--- src/rtl/spr430_pkg.sv ---
// Shared types for the instruction fetch slice.
// Provides the fetch FSM state enum and program-memory data width.
package spr430_pkg;

  localparam int PM_DATA_W = 16;

  typedef enum logic [1:0] {
    BOOT,
    RUN,
    HOLD
  } fetch_state_t;

endpackage

--- src/rtl/instr_fetch_if.sv ---
// Fetch-stage bus: program memory port plus CPU-side COMM channel.
// master = fetch unit, slave = memory/CPU side.
interface instr_fetch_if
  import spr430_pkg::*;
#(
  parameter int PC_W = 12
) ();

  logic [PC_W-1:0]      PMA;
  logic                 PMRD;
  logic [PM_DATA_W-1:0] PMD;
  logic [PM_DATA_W-1:0] COMM;
  logic                 COMME;
  logic [PC_W-1:0]      COMM_PC;
  logic                 COMM_ACK;
  logic                 JMP;
  logic [PC_W-1:0]      JMP_ADDR;
  logic                 HALT;
  logic                 ERR;

  modport master (
    output PMA, PMRD, COMM, COMME,
    output COMM_PC, ERR,
    input  PMD, COMM_ACK, JMP,
    input  JMP_ADDR, HALT
  );

  modport slave (
    input  PMA, PMRD, COMM, COMME,
    input  COMM_PC, ERR,
    output PMD, COMM_ACK, JMP,
    output JMP_ADDR, HALT
  );

endinterface

--- src/rtl/fetch_fifo.sv ---
// Prefetch queue of {addr, word} entries, DEPTH a power of 2.
// Ports: clk_i, rst_i, flush_i, push_i/wdata_i, pop_i, count_o, head_o.
module fetch_fifo #(
  parameter int EW    = 28,
  parameter int DEPTH = 4,
  localparam int AW   = $clog2(DEPTH),
  localparam int CW   = AW + 1
) (
  input  logic          clk_i,
  input  logic          rst_i,
  input  logic          flush_i,
  input  logic          push_i,
  input  logic [EW-1:0] wdata_i,
  input  logic          pop_i,
  output logic [CW-1:0] count_o,
  output logic [EW-1:0] head_o
);

  logic [EW-1:0] mem_q [DEPTH];
  logic [AW-1:0] wr_q;
  logic [AW-1:0] rd_q;
  logic [CW-1:0] cnt_q;

  always_ff @(posedge clk_i) begin
    if (push_i) mem_q[wr_q] <= wdata_i;
  end

  // Flush shares the reset path: a flushed push is dropped.
  always_ff @(posedge clk_i) begin
    if (rst_i || flush_i) begin
      wr_q  <= '0;
      rd_q  <= '0;
      cnt_q <= '0;
    end else begin
      if (push_i) wr_q <= wr_q + 1'b1;
      if (pop_i)  rd_q <= rd_q + 1'b1;
      cnt_q <= cnt_q + CW'(push_i)
                     - CW'(pop_i);
    end
  end

  assign count_o = cnt_q;
  assign head_o  = mem_q[rd_q];

endmodule

--- src/rtl/instr_fetch.sv ---
// Instruction fetch/prefetch stage feeding the CPU COMM channel.
// Ports: F1 clock, RESET sync active-high, bus = instr_fetch_if.master.
module instr_fetch
  import spr430_pkg::*;
#(
  parameter int          PC_W     = 12,
  parameter int          DEPTH    = 4,
  parameter int unsigned RESET_PC = 'h000
) (
  input  logic            F1,
  input  logic            RESET,
  instr_fetch_if.master   bus
);

  localparam int CW = $clog2(DEPTH) + 1;
  localparam int EW = PC_W + PM_DATA_W;

  fetch_state_t    state_q, state_d;
  logic [PC_W-1:0] pc_q, pc_d;
  logic [PC_W-1:0] rpc_q;
  logic            infl_q;
  logic            kill_q;
  logic            err_q;

  logic            issue;
  logic            push;
  logic            pop;
  logic            comme;
  logic [CW:0]     occ;
  logic [CW-1:0]   count;
  logic [EW-1:0]   head;

  assign comme = (count != '0);
  assign occ   = {1'b0, count}
               + {{CW{1'b0}}, infl_q};
  // A jump flushes the queue, so any
  // same-cycle return and ack are void.
  assign push  = infl_q & ~kill_q & ~bus.JMP;
  assign pop   = bus.COMM_ACK & comme
               & ~bus.JMP;

  always_comb begin
    state_d = state_q;
    pc_d    = pc_q;
    issue   = 1'b0;
    unique case (state_q)
      BOOT: state_d = RUN;
      RUN:  if (bus.HALT) state_d = HOLD;
      HOLD: if (!bus.HALT) state_d = RUN;
      default: state_d = BOOT;
    endcase
    // Reserve a slot for the in-flight read
    // so the queue can never overflow.
    if (state_q == RUN && !bus.HALT &&
        !bus.JMP &&
        occ < (CW+1)'(DEPTH))
      issue = 1'b1;
    if (bus.JMP)
      pc_d = bus.JMP_ADDR;
    else if (issue)
      pc_d = pc_q + 1'b1;
  end

  always_ff @(posedge F1) begin
    if (RESET) begin
      state_q <= BOOT;
      pc_q    <= PC_W'(RESET_PC);
      rpc_q   <= PC_W'(RESET_PC);
      infl_q  <= 1'b0;
      kill_q  <= 1'b0;
      err_q   <= 1'b0;
    end else begin
      state_q <= state_d;
      pc_q    <= pc_d;
      infl_q  <= issue;
      kill_q  <= bus.JMP & infl_q;
      if (issue) rpc_q <= pc_q;
      if (bus.COMM_ACK && !comme &&
          !bus.JMP)
        err_q <= 1'b1;
    end
  end

  fetch_fifo #(
    .EW    (EW),
    .DEPTH (DEPTH)
  ) u_fifo (
    .clk_i   (F1),
    .rst_i   (RESET),
    .flush_i (bus.JMP),
    .push_i  (push),
    .wdata_i ({rpc_q, bus.PMD}),
    .pop_i   (pop),
    .count_o (count),
    .head_o  (head)
  );

  assign bus.PMRD    = issue;
  assign bus.PMA     = pc_q;
  assign bus.COMME   = comme;
  assign bus.COMM    = comme
                     ? head[PM_DATA_W-1:0]
                     : '0;
  assign bus.COMM_PC = comme
                     ? head[EW-1:PM_DATA_W]
                     : pc_q;
  assign bus.ERR     = err_q;

endmodule

--- src/flat_wrapper.sv ---
// flat-port wrapper written by rule: the top's interface ports become plain ports
module instr_fetch_flat import spr430_pkg::*;
#(
  parameter int          PC_W     = 12,
  parameter int          DEPTH    = 4,
  parameter int unsigned RESET_PC = 'h000
)
  (F1, RESET, bus_PMA, bus_PMRD, bus_COMM, bus_COMME, bus_COMM_PC, bus_ERR, bus_PMD, bus_COMM_ACK, bus_JMP, bus_JMP_ADDR, bus_HALT);
  instr_fetch_if #(.PC_W(PC_W)) bus_i ();
  input  logic F1;
  input  logic RESET;
  output wire logic [$bits(bus_i.PMA)-1:0] bus_PMA;
  output wire logic [$bits(bus_i.PMRD)-1:0] bus_PMRD;
  output wire logic [$bits(bus_i.COMM)-1:0] bus_COMM;
  output wire logic [$bits(bus_i.COMME)-1:0] bus_COMME;
  output wire logic [$bits(bus_i.COMM_PC)-1:0] bus_COMM_PC;
  output wire logic [$bits(bus_i.ERR)-1:0] bus_ERR;
  input wire logic [$bits(bus_i.PMD)-1:0] bus_PMD;
  input wire logic [$bits(bus_i.COMM_ACK)-1:0] bus_COMM_ACK;
  input wire logic [$bits(bus_i.JMP)-1:0] bus_JMP;
  input wire logic [$bits(bus_i.JMP_ADDR)-1:0] bus_JMP_ADDR;
  input wire logic [$bits(bus_i.HALT)-1:0] bus_HALT;
  assign bus_PMA = bus_i.PMA;
  assign bus_PMRD = bus_i.PMRD;
  assign bus_COMM = bus_i.COMM;
  assign bus_COMME = bus_i.COMME;
  assign bus_COMM_PC = bus_i.COMM_PC;
  assign bus_ERR = bus_i.ERR;
  assign bus_i.PMD = bus_PMD;
  assign bus_i.COMM_ACK = bus_COMM_ACK;
  assign bus_i.JMP = bus_JMP;
  assign bus_i.JMP_ADDR = bus_JMP_ADDR;
  assign bus_i.HALT = bus_HALT;
  instr_fetch #(.PC_W(PC_W), .DEPTH(DEPTH), .RESET_PC(RESET_PC)) u_core (.F1(F1), .RESET(RESET), .bus(bus_i));
endmodule
--- config.mk ---
export PLATFORM = ihp-sg13g2
export DESIGN_NAME = instr_fetch_flat
export DESIGN_NICKNAME = d
export VERILOG_FILES = /design/src/rtl/spr430_pkg.sv /design/src/rtl/instr_fetch_if.sv /design/src/rtl/fetch_fifo.sv /design/src/rtl/instr_fetch.sv /design/src/flat_wrapper.sv
export SDC_FILE = /design/constraint.sdc
export NUM_CORES = 1
export LEC_CHECK = 0
export BUFFER_PORTS_ARGS = -buffer_cell sg13g2_buf_2
export CAP_MARGIN = 0
export CORE_MARGIN = 18
export CORE_UTILIZATION = 50
export DETAILED_ROUTE_END_ITERATION = 7
export HOLD_SLACK_MARGIN = 0.15
export PLACE_DENSITY = 0.71
export SYNTH_ARGS = -nofsm -noshare
export SYNTH_HDL_FRONTEND = slang
export SYNTH_SLANG_ARGS = --single-unit
--- constraint.sdc ---
create_clock -name F1 -period 2.79 [get_ports F1]
set_input_delay 0 -clock F1 [delete_from_list [all_inputs] [get_ports F1]]
set_output_delay 0 -clock F1 [all_outputs]
set_load 0.02 [all_outputs]
==> results of run 1 <==
==> worst min-delay path, delay by kind of cell <==
family / cells / cell delay [ns]
buffers and inverters: 2 / 0.43
multiplexers: 1 / 0.09
==> flip-flops by register name, summed over array words and instances (netlist names), named ones only <==
signal                 count
u_core.bus.ERR             1
u_core.bus.PMA            12
u_core.infl_q              1
u_core.kill_q              1
u_core.rpc_q              12
u_core.state_q             2
u_core.u_fifo.count_o      3
u_core.u_fifo.mem_q      112
u_core.u_fifo.rd_q         2
u_core.u_fifo.wr_q         2
==> synthesized netlist by cell type <==
cell | number | area, um2
mux4_1 | 28 | 1070
or3_1 | 1 | 12.7
nor4_2 | 2 | 43.5
nand2b_2 | 1 | 14.5
and4_1 | 1 | 14.5
o21ai_1 | 15 | 136
inv_4 | 1 | 10.9
xnor2_1 | 12 | 174
a21o_1 | 1 | 12.7
a21oi_2 | 9 | 131
nand2_1 | 28 | 203
buf_8 | 10 | 236
buf_1 | 8 | 58.1
xor2_1 | 7 | 102
and2_2 | 1 | 10.9
buf_2 | 5 | 45.4
and4_2 | 1 | 16.3
nor3_2 | 2 | 32.7
nor2b_1 | 1 | 9.07
buf_4 | 7 | 102
inv_2 | 2 | 14.5
nand4_1 | 1 | 10.9
a21oi_1 | 16 | 145
inv_1 | 8 | 43.5
nor2b_2 | 1 | 12.7
dfrbpq_1 | 150 | 7350
nand3_1 | 9 | 81.6
nand2_2 | 9 | 98.0
buf_16 | 6 | 272
and2_1 | 19 | 172
nand2b_1 | 1 | 9.07
tiehi | 1 | 7.26
nor3_1 | 6 | 54.4
and3_1 | 3 | 38.1
nor2_1 | 16 | 116
a22oi_1 | 1 | 10.8
mux2_1 | 120 | 2180
==> cell families (layout without fill, tap and decap cells) <==
kind of cell | Yosys count | count (layout)
flops | 150 | 150
compound gates | 42 | 42
other cells | 1 | 150
xor+xnor | 19 | 19
buf+inv | 47 | 234
mux | 148 | 148
simple gates | 103 | 103
==> power by group <==
part / total, mW / switching, mW / internal, mW
registers: 3.06 / 0.0384 / 3.02
clock network: 2.45 / 0.741 / 1.71
logic: 0.285 / 0.116 / 0.169
==> final cells by class <==
class | instances | share of cell area (%)
clock inverter | 10 | 0.324
clock buffer | 49 | 8.97
tie | 150 | 6.49
sequential | 150 | 43.8
timing repair buffer | 164 | 10.8
inverter | 11 | 0.411
multi-input combinational | 312 | 29.2
==> worst max path at each step <==
stage,start,slack [ns],cells past startpoint,to
global placement,u_core.infl_q,1.14,7,u_core.u_fifo.mem_q[0][2]
global route,u_core.u_fifo.count_o[0],0.82,6,bus_COMM_PC[11]
CTS,u_core.u_fifo.count_o[0],0.94,6,bus_COMM_PC[11]
floorplan,u_core.bus.PMA[1],1.66,7,u_core.bus.PMA[11]
finish,u_core.u_fifo.count_o[0],0.98,6,bus_COMM_PC[11]
detailed placement,u_core.infl_q,1.09,7,u_core.u_fifo.mem_q[0][0]
==> routing by layer <==
metal   routed length [um]  vias up  share of wire (%)  track usage [%]
Metal1                   -     2472                  -                -
Metal2               11700     2058                 54             19.2
Metal3                9670       41                 45             12.5
Metal4                 232        0                1.1                0
Metal5                   0        -                  0                0
==> metrics by stage <==
stage	utilization (%)	power [mW]	hold slack [ns]	worst slack, ns	instance area (um2)
finish	65.7	5.79	0.216	0.975	16800
CTS	65.7	5.82	0.197	0.940	16800
global route	65.7	5.96	0.198	0.816	16800
global placement	56.2	3.31	0.174	1.14	14400
detailed placement	56.2	3.32	0.180	1.09	14400
floorplan	-	3.24	0.0905	1.66	14100
==> results.ini, run 1 <==
[min_path]
hp-start=bus_PMD[11]
holdPathStages=3
worstHoldPathType=input pin to register
hold_path_end=u_core.u_fifo.mem_q[1][11]

[status]
outcome=finished, violations left
violations=max-fanout violations

[detailed_routing]
drt_iter0_markers=165
drt_wl_total_um=21600
firstDrtPassIters=4
drc=0
drtAntennaViolNets=0
viasPerCell=5.40
vias=4571
wl_per_cell_um=25.6

[logic_synthesis]
synth.distinct_cells=37
yosysSeqAreaShare_pct=56.3
syn_area_um2=13000
syn_inst=510
synth_compound_area_share_pct=3.34
synth.area.mux_share_pct=24.9
synth_seq_cells=150
synth_comb_area_leader=multiplexers
syn_area_per_cell_um2=25.6
synth_xor_area_share_pct=2.11
ys_warn_count=1
synth_simple_gate_area_share_pct=7.29

[global_routing]
grt-ovfl-total=0
grt_pass1_wl_um=34800
grt_max_degree=17
grt_util_all_layers_pct=7.73
grt_pass1_vias=5243
grt_antenna_before_repair=0

[clocking]
numCtsBuffers=49
cts_buffer_depth=3
root_buffer=buf_8
postCtsHoldBufs=53
post_cts_resized=0
clk-insertion-delay-late_ns=0.37
cts_tree=done
h-tree-depth=5
clock_sinks=150
post-cts-setup-buffers=0
clk_pin_slew_ns=0.02

[power]
power.density_nw_per_um2=345
ir_drop_v=0.00288
p_leak_nw=677

[worst_setup_path]
worstSetupEndpointType=output port
path_common_cell=buf_1
reg2reg_depth=6
worstSetupPathType=register to output port
crit_chain=or3_1 -> buf_1 -> buf_1 -> buf_1 -> mux2_1 -> buf_2
r2r-start=u_core.state_q[0]
rrSetupSlack_ns=1.03
critPathMaxStageDelay_ns=0.25
critPathLaunchType=register
crit_slowest_cell=buf_1
cp_data_arrival_time_ns=1.81
required_ns=2.79
r2r-end=u_core.bus.PMA[11]
cp_num_buf_inv=4
worstPathMaxFanout=8
crit_family=buffers and inverters

[final_layout]
diodes=0
multi_input_area_um2=4910
drive_gt1_share_pct=18.1
layout.cells.non_filler=846
mostFrequentLayoutCells=dfrbpq_1 (150), tiehi (150), mux2_1 (120)
nFillCells=1140
area_growth_pct=28.6
register_area_um2=7350
num-nets-final=871

[floorplanning]
initial_utilization_pct=51.1
dieWidth_um=198
die_area_um2=39000
die_height_um=198
tap_cells=0
rows=42
core_um2=25500
io_pins=76

[placed_design]
post-dp-hpwl_um=15700
place.gp.congestion=0.510
port-buffer-count=75
dp_cells=734

[sta]
worstMarginPinSlew_ns=0.517
setup_tns_ns=0
finalSetupViolations=0
maxClockFrequency_mhz=551
fin_crit_ns=1.81
period_share_pct=65.0
final-hold-violation-count=0
rsz0062_at_grt=false
fin_worst_skew_ns=0.00303
slew_viol_final=0
relSlewSlack_pct=79.4
drv_fanout=1

[run]
drv_cap=0

Power figures use the tool's default switching activity.
==> inputs of run 2 (changes only) <==
--- a/config.mk
+++ b/config.mk
@@ -5,6 +5,7 @@
 export SDC_FILE = /design/constraint.sdc
 export NUM_CORES = 1
 export LEC_CHECK = 0
+export ABC_AREA = 1
 export BUFFER_PORTS_ARGS = -buffer_cell sg13g2_buf_2
 export CAP_MARGIN = 0
 export CORE_MARGIN = 18
==> constraint.sdc (replaced) <==
create_clock -name F1 -period 1.8 [get_ports F1]
set_input_delay 0 -clock F1 [delete_from_list [all_inputs] [get_ports F1]]
set_output_delay 0 -clock F1 [all_outputs]
set_load 0.02 [all_outputs]
==> results.ini, run 2 <==
[status]
outcome=finished, violations left
violations=max-fanout violations

[sta]
final-hold-violation-count=0
slew_viol_final=0
setup_tns_ns=0
maxClockFrequency_mhz=612
finalSetupViolations=0
rsz0062_at_grt=false
worstMarginPinSlew_ns=0.314
fin_crit_ns=1.63
fin_hold_ws_ns=0.186
relSlewSlack_pct=87.5
drv_fanout=1
period_share_pct=90.8
fin_worst_skew_ns=0.00509

[worst_setup_path]
worstSetupEndpointType=output port
crit_slowest_cell=dfrbpq_1
r2r-end=u_core.rpc_q[7]
crit_chain=inv_1 -> buf_1 -> buf_2 -> buf_1 -> o21ai_1 -> o21ai_1 -> nand2_1 -> o21ai_1 -> buf_2
cp_num_buf_inv=5
worstSetupPathType=register to output port
crit_family=buffers and inverters
r2r-start=u_core.state_q[0]
path_common_cell=o21ai_1
rrSetupSlack_ns=0.40
cp_data_arrival_time_ns=1.63
required_ns=1.80
critPathLaunchType=register
reg2reg_depth=8
critPathMaxStageDelay_ns=0.22
worstPathMaxFanout=8

[detailed_routing]
drt_iter0_markers=273
vias=6198
firstDrtPassIters=4
viasPerCell=5.29
wl_per_cell_um=19.9
drt_wl_total_um=23400
drtAntennaViolNets=0
drc=0

[logic_synthesis]
syn_area_per_cell_um2=15.7
synth.distinct_cells=32
synth_commonest_cells=o21ai_1 (185), dfrbpq_1 (150), nand2_1 (136)
ys_warn_count=1
synth_top_area_share_pct=56.4
yosysSeqAreaShare_pct=56.4
synth.largest_area_cell=dfrbpq_1
synth_seq_cells=150
synth_ff_type=dfrbpq_1
netlist_top_cells_area=dfrbpq_1 (56%), o21ai_1 (13%), nand2_1 (7.6%), a21oi_1 (4.5%), inv_1 (3.4%)
syn_area_um2=13000
yosysMostFrequentCell=o21ai_1
syn_inst=829

[floorplanning]
dieWidth_um=197
rows=42
die_height_um=197
die_area_um2=39000
core_um2=25500
initial_utilization_pct=51.1
tap_cells=0
io_pins=76

[clocking]
numCtsBuffers=49
h-tree-depth=5
root_buffer=buf_8
cts_buffer_depth=3
post-cts-setup-buffers=0
cts_tree=done
clk-insertion-delay-late_ns=0.37
clock_sinks=150
clk_pin_slew_ns=0.03

[placed_design]
post-dp-hpwl_um=17200
place.gp.congestion=0.513
dp_cells=1079
placed_cell_area_um2=14900
port-buffer-count=75

[global_routing]
grt_antenna_before_repair=0
grt_util_all_layers_pct=8.20
grt_max_degree=17
grt_pass1_vias=6376
grt_pass1_wl_um=37900
grt-ovfl-total=0

[power]
ir_drop_v=0.0173
p_seq_share_pct=53.0
power.switching_mw=1.43
intPower_mw=7.53
swShare_pct=15.9
finalPower_mw=8.96
combPwrFrac_pct=4.6
p_leak_nw=643
power.share.clock_pct=42.4
power.density_nw_per_um2=526

[min_path]
holdPathStages=3
hp-start=bus_HALT
hold_path_end=u_core.state_q[1]
worstHoldPathType=input pin to register

[final_layout]
diodes=0
largest_reg_flops=112
num-nets-final=1197
layout.cells.non_filler=1172
nFillCells=1239
register_area_um2=7350
multi_input_area_um2=4730
mostFrequentLayoutCells=o21ai_1 (185), dfrbpq_1 (150), tiehi (150)
mostFrequentLayoutCell=o21ai_1
drive_gt1_share_pct=12.7
regMostFlops=u_core.u_fifo.mem_q
area_growth_pct=30.7
final_area_um2=17000

[run]
drv_cap=0

-- run 2: cell types whose count changed in the layout (fill, tap and decap cells not counted), sizes merged, moves of 32 or more --
cell	previous run	this run
buf	160	205
mux2	120	3
inv	21	95
nand2b	2	34
nand2	37	138
a21oi	25	65
o21ai	15	185
-- run 2: area by class of cell --
class                      count  area share [%]
clock buffer                  49            8.83
timing repair buffer         190            10.8
tie                          150            6.39
clock inverter                10           0.319
multi-input combinational    538            27.7
inverter                      85            2.76
sequential                   150            43.1
-- run 2: how the worst max path moves through the flow --
stage,depth (start not counted),end,slack (ns)
after floorplan,8,u_core.bus.PMA[11],0.63
after global placement,8,u_core.bus.PMA[11],0.48
after detailed placement,8,u_core.rpc_q[7],0.42
after CTS,8,bus_COMM[10],0.1
after global routing,9,bus_COMM_PC[6],0.0006
final,9,bus_COMM_PC[3],0.17
-- run 2: worst min-delay path, stage by stage --
cell and delay [ns]:
dlygate4sd3_1 0.36, buf_2 0.09, and3_1 0.08
-- run 2: logic make-up (layout without fill, tap and decap cells) --
kind of cell / Yosys count / after routing / share of synthesized area [%]
AOI/OAI and AO/OA: 262 / 262 / 18.5
other: 1 / 150 / 0.0557
buffers and inverters: 140 / 334 / 7.33
and+or+nand+nor: 268 / 268 / 16.8
muxes: 3 / 3 / 0.431
DFF: 150 / 150 / 56.4
xor gates and xnor gates: 5 / 5 / 0.557
-- run 2: metal layers --
| metal | up-vias | track usage [%] | wire (um) |
|---|---|---|---|
| Metal1 | 3385 | - | - |
| Metal2 | 2705 | 19.7 | 12300 |
| Metal3 | 108 | 13.7 | 10600 |
| Metal4 | 0 | 0 | 447 |
| Metal5 | - | 0 | 0 |
-- run 2: timing repair --
| item | in CTS | in global routing |
|---|---|---|
| resized for setup | 0 | 1 |
| endpoints found under the hold margin | 102 | 0 |
| endpoints found under the setup margin | 0 | 5 |
| hold buffers | 34 | 0 |
-- run 2: metrics by stage --
stage / util (%) / setup slack [ns]
6_report: 66.7 / 0.166
3_5_place_dp: 58.5 / 0.422
3_3_place_gp: 58.5 / 0.478
4_1_cts: 66.7 / 0.0988
5_1_grt: 66.7 / 0.000596
2_1_floorplan: - / 0.628
-- run 2: power by group through the flow --
| stage | logic, mW | clock network (mW) | registers (mW) |
|---|---|---|---|
| floorplan | 0.247 | 0 | 4.78 |
| global placement | 0.354 | 0 | 4.79 |
| detailed placement | 0.358 | 0 | 4.79 |
| CTS | 0.407 | 3.84 | 4.75 |
| global route | 0.460 | 4.02 | 4.76 |
| finish | 0.411 | 3.80 | 4.75 |
==> inputs of run 3 (changes only) <==
--- a/config.mk
+++ b/config.mk
@@ -9,10 +9,10 @@
 export BUFFER_PORTS_ARGS = -buffer_cell sg13g2_buf_2
 export CAP_MARGIN = 0
 export CORE_MARGIN = 18
-export CORE_UTILIZATION = 50
+export CORE_UTILIZATION = 59
 export DETAILED_ROUTE_END_ITERATION = 7
 export HOLD_SLACK_MARGIN = 0.15
-export PLACE_DENSITY = 0.71
+export PLACE_DENSITY = 0.82
 export SYNTH_ARGS = -nofsm -noshare
 export SYNTH_HDL_FRONTEND = slang
 export SYNTH_SLANG_ARGS = --single-unit
==> results.ini, run 3 (synthesis gave the netlist of run 2 again) <==
[sta]
rsz0062_at_grt=false
fin_crit_ns=1.62
slew_viol_final=0
fin_worst_skew_ns=0.00489
relSlewSlack_pct=86.7
worstMarginPinSlew_ns=0.333
maxClockFrequency_mhz=618
final-hold-violation-count=0
setup_tns_ns=0
fin_hold_ws_ns=0.178
period_share_pct=89.9
finalSetupViolations=0
drv_fanout=1

[worst_setup_path]
path_common_cell=o21ai_1
critPathMaxStageDelay_ns=0.21
required_ns=1.80
critPathLaunchType=register
endpoint=bus_COMM_PC[3]
crit_slowest_cell=buf_1
r2r-end=u_core.bus.PMA[11]
cp_data_arrival_time_ns=1.62
crit_chain=inv_1 -> buf_1 -> buf_1 -> a21oi_1 -> o21ai_1 -> o21ai_1 -> nand2_1 -> o21ai_1 -> buf_2
worstPathMaxFanout=8
rrSetupSlack_ns=0.40
r2r-start=u_core.bus.PMA[1]
reg2reg_depth=8
worstSetupPathType=register to output port
worstSetupEndpointType=output port

[clocking]
numCtsBuffers=49
clk_pin_slew_ns=0.02
post-cts-setup-buffers=0
h-tree-depth=5
root_buffer=buf_8
clock_sinks=150
clk-insertion-delay-late_ns=0.37
cts_tree=done
cts_buffer_depth=3

[detailed_routing]
vias=6407
drtAntennaViolNets=0
drc=0
wl_metal4_um=815
viasPerCell=5.46
metal3_length_um=10600
wl_per_cell_um=21.5
drt_iter0_markers=393
firstDrtPassIters=5
drt_wl_total_um=25200
metal2Wirelength_um=13800

[placed_design]
port-buffer-count=75
post-dp-hpwl_um=17700
place.gp.congestion=0.517

[floorplanning]
dieWidth_um=185
io_pins=76
die_area_um2=34100
core_um2=21900
die_height_um=185
rows=39
tap_cells=0
initial_utilization_pct=59.6

[final_layout]
num-nets-final=1198
area_growth_pct=30.8
nFillCells=866
diodes=0
drive_gt1_share_pct=12.5
mostFrequentLayoutCell=o21ai_1
largest_reg_flops=112
regMostFlops=u_core.u_fifo.mem_q
mostFrequentLayoutCells=o21ai_1 (185), dfrbpq_1 (150), tiehi (150)

[power]
p_leak_nw=430
ir_drop_v=0.0141
power.density_nw_per_um2=527

[status]
violations=max-fanout violations
outcome=finished, violations left

[global_routing]
grt_pass1_wl_um=40100
grt_pass1_vias=6509
grt_util_all_layers_pct=10.0
grt_max_degree=17
grt-ovfl-total=0
grt_antenna_before_repair=0

[min_path]
worstHoldPathType=input pin to register

[run]
drv_cap=0

[run 3: cell types whose count changed in the layout (fill, tap and decap cells not counted)]
cell / change
buf_2: -4
buf_1: +3
buf_4: +2
[run 3: final cells by class]
cell class                      instances  area, um2  share of cell area (%)
Clock buffer                           49       1500                    8.82
Clock inverter                         10       54.4                   0.319
Inverter                               85        470                    2.76
Multi-Input combinational cell        538       4730                    27.7
Sequential cell                       150       7350                    43.1
Tie cell                              150       1090                    6.38
Timing Repair Buffer                  191       1860                    10.9
[run 3: worst min path at each step]
stage | cells after the start | start | slack [ns] | endpoint
2_1_floorplan | 1 | bus_HALT | 0.1 | u_core.state_q[1]
3_3_place_gp | 2 | RESET | 0.18 | u_core.bus.ERR
3_5_place_dp | 2 | RESET | 0.18 | u_core.state_q[0]
4_1_cts | 3 | RESET | 0.15 | u_core.bus.ERR
5_1_grt | 3 | RESET | 0.16 | u_core.bus.ERR
6_report | 3 | RESET | 0.18 | u_core.rpc_q[0]
[run 3: metal layers]
layer   share of wire, %  GRT usage [%]
Metal2                55           26.0
Metal3                42           15.2
Metal4               3.2          0.185
Metal5                 0              0
[run 3: critical path: cells and delay by family, from the launching register on]
family	cells	cell delay [ns]
AOI/OAI and AO/OA	4	0.32
DFF	1	0.18
and+or+nand+nor	1	0.07
buffers and inverters	4	0.67
[run 3: what timing repair did]
item,in CTS,in global routing
hold endpoints to repair,102,0
hold buffers,34,0
setup endpoints to repair,0,0
gates resized for setup,0,0
[run 3: power breakdown]
group | switching, mW | internal, mW | total (mW)
registers | 0.0576 | 4.70 | 4.76
logic | 0.239 | 0.184 | 0.423
clock network | 1.16 | 2.65 | 3.81
[run 3: through the flow]
| stage | power, mW | cells | util (%) | cell area, um2 | setup slack (ns) |
|---|---|---|---|---|---|
| detailed placement | 5.15 | 1080 | 68.3 | 14900 | 0.461 |
| CTS | 9.01 | 1173 | 78.0 | 17100 | 0.174 |
| finish | 8.99 | 1173 | 78.0 | 17100 | 0.181 |
| global route | 9.22 | 1173 | 78.0 | 17100 | 0.0411 |
| floorplan | 5.03 | 978 | - | 14100 | 0.628 |
| global placement | 5.14 | 1080 | 68.3 | 14900 | 0.547 |
